$ cat src/rtl/alu_pkg.sv
// Shared definitions for the ALU and the arbiter/sequencer that front-ends it.
// Holds the opcode encodings, the flag bit positions inside the 5-bit flag
// vector, and the sequencer FSM state encodings.
package alu_pkg;

  localparam logic [3:0] OP_ADD       = 4'd1;
  localparam logic [3:0] OP_ADD_CARRY = 4'd2;
  localparam logic [3:0] OP_SUB       = 4'd3;
  localparam logic [3:0] OP_INC       = 4'd4;
  localparam logic [3:0] OP_DEC       = 4'd5;
  localparam logic [3:0] OP_AND       = 4'd6;
  localparam logic [3:0] OP_NOT       = 4'd7;
  localparam logic [3:0] OP_ROL       = 4'd8;
  localparam logic [3:0] OP_ROR       = 4'd9;

  localparam int FLAG_CARRY   = 4;
  localparam int FLAG_BORROW  = 3;
  localparam int FLAG_ZERO    = 2;
  localparam int FLAG_PARITY  = 1;
  localparam int FLAG_INVALID = 0;
  localparam int NUM_FLAGS    = 5;

  typedef enum logic [1:0] {
    ST_IDLE = 2'd0,
    ST_EXEC = 2'd1,
    ST_RESP = 2'd2
  } state_e;

endpackage

$ cat src/rtl/rr_arb2.sv
// Two-way round-robin arbiter.
// Ports:
//   clk, reset_n : clock, synchronous active-low reset (pointer -> requester 0)
//   en           : grants are only issued while en is high
//   req_valid    : per-requester request
//   grant        : one-hot grant (combinational from req_valid, en, pointer)
// Any grant is taken as an accept; the pointer then moves to the requester
// that was not granted, including when only one requester was valid.
module rr_arb2 (
  input  logic       clk,
  input  logic       reset_n,
  input  logic       en,
  input  logic [1:0] req_valid,
  output logic [1:0] grant
);
  import alu_pkg::*;

  logic ptr_q;
  logic ptr_d;

  always_comb begin
    grant = 2'b00;
    if (en) begin
      unique case (req_valid)
        2'b01:   grant = 2'b01;
        2'b10:   grant = 2'b10;
        2'b11:   grant = ptr_q ? 2'b10 : 2'b01;
        default: grant = 2'b00;
      endcase
    end
  end

  always_comb begin
    ptr_d = ptr_q;
    if (|grant) ptr_d = grant[0];
  end

  always_ff @(posedge clk) begin
    if (!reset_n) ptr_q <= 1'b0;
    else          ptr_q <= ptr_d;
  end

endmodule

$ cat src/rtl/alu_arbiter.sv
// Round-robin arbiter and sequencer sharing one combinational ALU between two
// requesters. One operation is in flight at a time: accept -> drive registered
// operands for one cycle -> capture result/flags -> hold response until taken.
//
// state | meaning
// IDLE  | waiting for a request; req_ready shows the arbiter grant
// EXEC  | alu_* registered, ALU settling; result captured at end of cycle
// RESP  | rsp_valid high, response held until rsp_ready
//
// Ports:
//   clk, reset_n             : clock, synchronous active-low reset
//   req_valid / req_ready    : per-requester request handshake
//   req{0,1}_*               : per-requester opcode, operands, carry in
//   alu_*                    : registered ALU inputs; alu_y/alu_flags back
//   rsp_valid / rsp_ready    : response handshake
//   rsp_id, rsp_y, rsp_flags : requester id, captured result and flags
module alu_arbiter #(
  parameter int BUS_WIDTH = 8
) (
  input  logic                 clk,
  input  logic                 reset_n,
  input  logic [1:0]           req_valid,
  output logic [1:0]           req_ready,
  input  logic [3:0]           req0_opcode,
  input  logic [BUS_WIDTH-1:0] req0_a,
  input  logic [BUS_WIDTH-1:0] req0_b,
  input  logic                 req0_carry_in,
  input  logic [3:0]           req1_opcode,
  input  logic [BUS_WIDTH-1:0] req1_a,
  input  logic [BUS_WIDTH-1:0] req1_b,
  input  logic                 req1_carry_in,
  output logic [3:0]           alu_opcode,
  output logic [BUS_WIDTH-1:0] alu_a,
  output logic [BUS_WIDTH-1:0] alu_b,
  output logic                 alu_carry_in,
  input  logic [BUS_WIDTH-1:0] alu_y,
  input  logic [4:0]           alu_flags,
  output logic                 rsp_valid,
  input  logic                 rsp_ready,
  output logic                 rsp_id,
  output logic [BUS_WIDTH-1:0] rsp_y,
  output logic [4:0]           rsp_flags
);
  import alu_pkg::*;

  state_e state_q;
  state_e state_d;

  logic       arb_en;
  logic [1:0] grant;
  logic       accept;

  logic [3:0]           alu_opcode_q, alu_opcode_d;
  logic [BUS_WIDTH-1:0] alu_a_q,      alu_a_d;
  logic [BUS_WIDTH-1:0] alu_b_q,      alu_b_d;
  logic                 alu_cin_q,    alu_cin_d;
  logic                 rsp_id_q,     rsp_id_d;
  logic [BUS_WIDTH-1:0] rsp_y_q,      rsp_y_d;
  logic [4:0]           rsp_flags_q,  rsp_flags_d;

  rr_arb2 u_arb (
    .clk       (clk),
    .reset_n   (reset_n),
    .en        (arb_en),
    .req_valid (req_valid),
    .grant     (grant)
  );

  assign accept = |(req_valid & grant);

  // State register
  always_ff @(posedge clk) begin
    if (!reset_n) state_q <= ST_IDLE;
    else          state_q <= state_d;
  end

  // Next-state logic
  always_comb begin
    state_d = state_q;
    unique case (state_q)
      ST_IDLE: if (accept)    state_d = ST_EXEC;
      ST_EXEC:                state_d = ST_RESP;
      ST_RESP: if (rsp_ready) state_d = ST_IDLE;
      default:                state_d = ST_IDLE;
    endcase
  end

  // Outputs
  always_comb begin
    arb_en    = (state_q == ST_IDLE);
    rsp_valid = (state_q == ST_RESP);
    req_ready = grant;
  end

  // Datapath: operands captured on accept, result captured at end of EXEC.
  always_comb begin
    alu_opcode_d = alu_opcode_q;
    alu_a_d      = alu_a_q;
    alu_b_d      = alu_b_q;
    alu_cin_d    = alu_cin_q;
    rsp_id_d     = rsp_id_q;
    rsp_y_d      = rsp_y_q;
    rsp_flags_d  = rsp_flags_q;
    if (accept) begin
      rsp_id_d = grant[1];
      if (grant[1]) begin
        alu_opcode_d = req1_opcode;
        alu_a_d      = req1_a;
        alu_b_d      = req1_b;
        alu_cin_d    = req1_carry_in;
      end else begin
        alu_opcode_d = req0_opcode;
        alu_a_d      = req0_a;
        alu_b_d      = req0_b;
        alu_cin_d    = req0_carry_in;
      end
    end
    if (state_q == ST_EXEC) begin
      rsp_y_d     = alu_y;
      rsp_flags_d = alu_flags;
    end
  end

  always_ff @(posedge clk) begin
    if (!reset_n) begin
      alu_opcode_q <= '0;
      alu_a_q      <= '0;
      alu_b_q      <= '0;
      alu_cin_q    <= 1'b0;
      rsp_id_q     <= 1'b0;
      rsp_y_q      <= '0;
      rsp_flags_q  <= '0;
    end else begin
      alu_opcode_q <= alu_opcode_d;
      alu_a_q      <= alu_a_d;
      alu_b_q      <= alu_b_d;
      alu_cin_q    <= alu_cin_d;
      rsp_id_q     <= rsp_id_d;
      rsp_y_q      <= rsp_y_d;
      rsp_flags_q  <= rsp_flags_d;
    end
  end

  assign alu_opcode   = alu_opcode_q;
  assign alu_a        = alu_a_q;
  assign alu_b        = alu_b_q;
  assign alu_carry_in = alu_cin_q;
  assign rsp_id       = rsp_id_q;
  assign rsp_y        = rsp_y_q;
  assign rsp_flags    = rsp_flags_q;

endmodule

$ cat config.mk
export PLATFORM = ihp-sg13g2
export DESIGN_NAME = alu_arbiter
export DESIGN_NICKNAME = d
export VERILOG_FILES = /design/src/rtl/alu_pkg.sv /design/src/rtl/rr_arb2.sv /design/src/rtl/alu_arbiter.sv
export SDC_FILE = /design/constraint.sdc
export NUM_CORES = 1
export LEC_CHECK = 0
export ABC_CLOCK_PERIOD_IN_PS = 1300
export BUFFER_PORTS_ARGS = -buffer_cell sg13g2_buf_4
export CORE_ASPECT_RATIO = 0.75
export CORE_MARGIN = 22
export CORE_UTILIZATION = 48
export CTS_CLUSTER_DIAMETER = 50
export DETAILED_ROUTE_END_ITERATION = 6
export GPL_TIMING_DRIVEN = 0
export HOLD_SLACK_MARGIN = 0.15
export PLACE_DENSITY = 0.92
export SLEW_MARGIN = 40
export SYNTH_ARGS = -nofsm -noshare
export SYNTH_HDL_FRONTEND = slang
export SYNTH_SLANG_ARGS = --single-unit
$ cat constraint.sdc
create_clock -name clk -period 1.3 [get_ports clk]
set_clock_uncertainty 0.2 [all_clocks]
set_input_delay 0.13 -clock clk [delete_from_list [all_inputs] [get_ports clk]]
set_output_delay 0.13 -clock clk [all_outputs]
set_load 0.03 [all_outputs]
==> results.py, run 1 <==
metrics = {
    "synthesis": {
        "ys_seq_area_share_pct": 53.1,
        "yosys-top-cells-area": "dfrbpq_1 53%, mux2_1 6.7%, a22oi_1 6.5%, a21oi_1 5.9%, o21ai_1 5.7%",
        "ys_types": 23,
        "synth-main-ff-cell": "dfrbpq_1",
        "avgSynthCellArea_um2": 18.5,
        "synth_area_leader_cell": "dfrbpq_1",
        "yosys_register_bits": 38,
        "yosysWarnings": 1,
        "synth.top_cell.area_share_pct": 53.1,
        "syn_inst": 190,
        "synth.cell_area_mm2": 0.00351,
    },
    "floorplanning": {
        "initial_utilization_pct": 49.7,
        "rows": 19,
        "fp.dieW_um": 143,
        "die_y_um": 118,
        "boundaryPins": 98,
    },
    "placed_design": {
        "hpwlAfterDp_mm": 8.23,
        "portBuffers": 95,
        "place_ws_ns": -0.0720,
        "gp_congestion": 0.574,
    },
    "outcome": {
        "status": "did not finish",
        "firstError": "[ERROR DPL-0033] detailed placement checks failed during check placement.",
        "haltStage": "5_1_grt",
    },
    "clock_tree": {
        "cts.sinks": 38,
        "cts_buffers": 9,
        "clock_path_buffers": 2,
        "cts_root_buffer": "buf_4",
        "htreeDepth": 3,
    },
    "global_routing": {
        "antenna_found_initial": 0,
        "grt_max_degree": 9,
    },
    "sta": {
        "worst_endpoint_kind": "register input",
        "repair-timing-grt-worst-ep": "alu_b[6]$_SDFFE_PN0P_/D",
    },
}
-- per-stage QoR --
| step | cell area [um2] | std cells | hold WS (ns) | utilization, % | setup TNS, ns |
|---|---|---|---|---|---|
| 4_1_cts | 6680 | 428 | -0.0194 | 94.5 | -0.00257 |
| 3_5_place_dp | 5280 | 339 | 0.109 | 74.7 | -0.641 |
| 2_1_floorplan | 3780 | 227 | 0.0843 | - | 0 |
| 3_3_place_gp | 5160 | 322 | 0.108 | 73.0 | 0 |
-- cell usage after synthesis, types with 2 or more instances --
cell type,instances
nor2b_1,2
and2_1,15
buf_4,2
buf_8,3
a22oi_1,21
a21oi_1,23
inv_1,6
buf_2,6
mux2_1,13
and3_2,9
dfrbpq_1,38
buf_1,8
o21ai_1,22
and3_1,13
-- cell families after synthesis --
| logic type | count (synthesis) | share of synthesized area (%) |
|---|---|---|
| AOI/OAI and AO/OA | 67 | 18.5 |
| and+or+nand+nor | 46 | 14.5 |
| DFF | 38 | 53.1 |
| buffers and inverters | 25 | 6.98 |
| muxes | 13 | 6.72 |
| other | 1 | 0.207 |
-- repair_timing --
action | in CTS
setup buffers | 7
hold buffers | 71
endpoints found under the hold margin | 37
pin swaps | 2
gates resized for setup | 12
endpoints found under the setup margin | 27
==> run 2, diff against run 1 <==
Settings changed: CORE_ASPECT_RATIO 0.75 to unset, CORE_UTILIZATION 48 to 40, CTS_CLUSTER_DIAMETER 50 to unset, HOLD_SLACK_MARGIN 0.15 to unset, PLACE_DENSITY 0.92 to unset, PLACE_DENSITY_LB_ADDON set to 0.15.
==> run 2 against run 1 <==
  * The run now ends clean
  * Synthesized cell count stayed put
  * Area after synthesis stayed put
==> results.py, run 2 <==
metrics = {
    "global_routing": {
        "first_global_vias": 2261,
        "grt_overflow": 0,
        "grt_pass1_wl_mm": 16.3,
        "grt_max_degree": 9,
        "grtUsageTotal_pct": 7.94,
        "antenna_found_initial": 0,
    },
    "outcome": {
        "status": "finished clean",
    },
    "finish": {
        "area_growth_syn_to_layout_pct": 82.6,
        "final_layout_size_suffix_gt1_share_pct": 34.6,
        "final_cell_mix": "106 x buf_4, 50 x dlygate4sd3_1, 38 x tiehi",
        "final_common_cell": "buf_4",
        "final_cell_area_mm2": 0.00641,
        "antenna_cells": 0,
        "final_cell_count_no_fill": 413,
        "nNetsFinal": 473,
    },
    "pwr": {
        "p_leak_nw": 194,
        "comb_power_share_pct": 31.4,
        "p_sw_mw": 0.834,
        "peakVddDrop_v": 0.00344,
        "power.share.clock_pct": 15.3,
        "pwr-share-seq_pct": 53.2,
        "internal-power_mw": 2.63,
        "p_per_area_mw_per_mm2": 540,
        "p_sw_share_pct": 24.1,
    },
    "floorplanning": {
        "initial_utilization_pct": 41.5,
        "rows": 24,
        "die_y_um": 138,
        "die-area_mm2": 0.0190,
        "fp.dieW_um": 138,
        "boundaryPins": 98,
        "coreArea_mm2": 0.00845,
        "tap_cells": 0,
    },
    "synthesis": {
        "yosys_register_bits": 38,
        "synth.cell_area_mm2": 0.00351,
        "yosysMostFrequentCell": "dfrbpq_1",
        "yosys-top-cells-area": "dfrbpq_1 53%, mux2_1 6.7%, a22oi_1 6.5%, a21oi_1 5.9%, o21ai_1 5.7%",
        "syn_inst": 190,
        "ys_seq_area_share_pct": 53.1,
        "synth_area_leader_cell": "dfrbpq_1",
        "yosysWarnings": 1,
        "synth_top_cells_by_count": "38 x dfrbpq_1, 23 x a21oi_1, 22 x o21ai_1, 21 x a22oi_1, 15 x and2_1",
        "synth.top_cell.area_share_pct": 53.1,
        "avgSynthCellArea_um2": 18.5,
        "synth-main-ff-cell": "dfrbpq_1",
        "ys_types": 23,
    },
    "critical_path": {
        "cp_max_fo": 3,
        "max_stage_delay_ns": 0.39,
        "cpMostUsedCell": "buf_4",
        "start_kind": "input pin",
        "r2r_end": "alu_b[5]",
        "required_ns": 0.97,
        "slowest_stage": "dlygate4sd3_1",
        "reg2reg_slack_ns": 0.05,
        "worst_ep_arrival_time_ns": 0.93,
        "cp-end-kind": "output pin",
        "reg2reg_from": "u_arb.ptr_q",
        "path_class": "input pin to output pin",
        "r2r_cells": 7,
        "crit_chain": "buf_4, inv_1, dlygate4sd3_1, nor3_2, buf_4",
    },
    "clock_tree": {
        "clock_path_buffers": 2,
        "cts_root_buffer": "buf_4",
        "cts_buffers": 9,
        "htreeDepth": 3,
        "clk_pin_slew_ns": 0.04,
        "worstSkewPairLatency_ns": 0.23,
        "cts.sinks": 38,
        "tritoncts": "built",
    },
    "detailed_routing": {
        "routed_wl_mm": 10.9,
        "via_per_inst": 5.26,
        "ant_nets": 0,
        "dr.max_layer_used": "Metal4",
        "routedWlPerCell_um": 26.3,
        "firstDrtPassIters": 4,
        "wl_metal4_um": 406,
        "wl_metal3_mm": 4.51,
        "route.detailed.drc": 0,
        "vias": 2171,
        "first_iter_violations": 108,
        "wl_metal2_mm": 5.96,
    },
    "min_path": {
        "holdPathEnd": "alu_a[3]",
        "hp-class": "input pin to register",
        "hp-start": "req1_a[3]",
        "min_path_cells": 4,
    },
    "sta": {
        "drv_slew": 0,
        "rsz0062_at_grt": "no",
        "hold_viol_final": 0,
        "tightest_slew_ns": 0.178,
        "drv_fanout": 0,
        "max_freq_mhz": 794,
        "period_needed_ns": 1.26,
        "final.period_utilization_pct": 96.9,
        "tns_ns": 0,
        "maxSlewHeadroom_pct": 92.9,
        "setup_viol": 0,
    },
    "run": {
        "max_cap_violations": 0,
    },
    "placed_design": {
        "dp.cells": 339,
        "hpwlAfterDp_mm": 7.80,
        "dpl_cell_area_mm2": 0.00528,
        "portBuffers": 95,
        "gp_congestion": 0.540,
    },
}
run 2: cell counts after synthesis:
Identical to the previous run, type by type.
run 2: timing repair:
action	4_1_cts	5_1_grt
hold buffers	48	2
setup buffers	8	6
hold endpoints to repair	35	2
resized for setup	8	14
setup endpoints to repair	27	22
pin swaps	2	1
run 2: layout make-up:
cell class | instances | area (um2)
Clock buffer | 9 | 131
Timing Repair Buffer | 176 | 2480
Multi-Input combinational cell | 126 | 1400
Inverter | 6 | 34.5
Tie cell | 38 | 276
Fill cell | 360 | 2040
Clock inverter | 2 | 10.9
Buffer | 18 | 203
Sequential cell | 38 | 1870
run 2: per-stage QoR:
stage / utilization (%) / power (mW) / setup slack [ns] / hold slack, ns
floorplan: - / 2.36 / 0.0986 / 0.0843
global placement: 61.0 / 2.73 / 0.158 / 0.106
finish: 75.9 / 3.46 / 0.0407 / 0.00597
CTS: 74.4 / 3.42 / 0.00937 / 0.0000149
global route: 75.9 / 3.60 / 0.00124 / 0.00138
detailed placement: 62.5 / 2.77 / -0.106 / 0.112
run 2: power by group through the flow:
stage	sequential (mW)	clock [mW]	combinational, mW
after floorplan	1.98	0	0.381
after global placement	1.85	0	0.874
after detailed placement	1.86	0	0.912
after CTS	1.84	0.545	1.04
after global routing	1.85	0.588	1.16
final	1.84	0.531	1.09
run 2: worst max path at each step:
stage                       startpoint           end  slack, ns  cells past startpoint
after floorplan             state_q[1]        rsp_id        0.1                      4
final                     req_valid[0]  req_ready[0]       0.04                      5
after global placement      state_q[1]      alu_a[0]       0.16                      6
after global routing       u_arb.ptr_q  req_ready[1]      0.001                      6
after CTS                  u_arb.ptr_q  req_ready[1]      0.009                      6
after detailed placement    state_q[0]      rsp_y[3]      -0.11                      5
run 2: cell families after synthesis:
group,Yosys count,share of synthesized area [%]
AOI/OAI and AO/OA,67,18.5
and+or+nand+nor,46,14.5
DFF,38,53.1
buffers and inverters,25,6.98
muxes,13,6.72
other,1,0.207
run 2: critical path: cells and delay by family:
family,cells,cell delay (ns)
AND/OR/NAND/NOR,1,0.14
buffers and inverters,4,0.65
run 2: metal layers:
metal,vias up,global-route usage (%)
Metal1,1118,-
Metal2,987,21.5
Metal3,66,11.4
Metal4,0,0.0978
Metal5,-,0
Power figures use the tool's default switching activity.
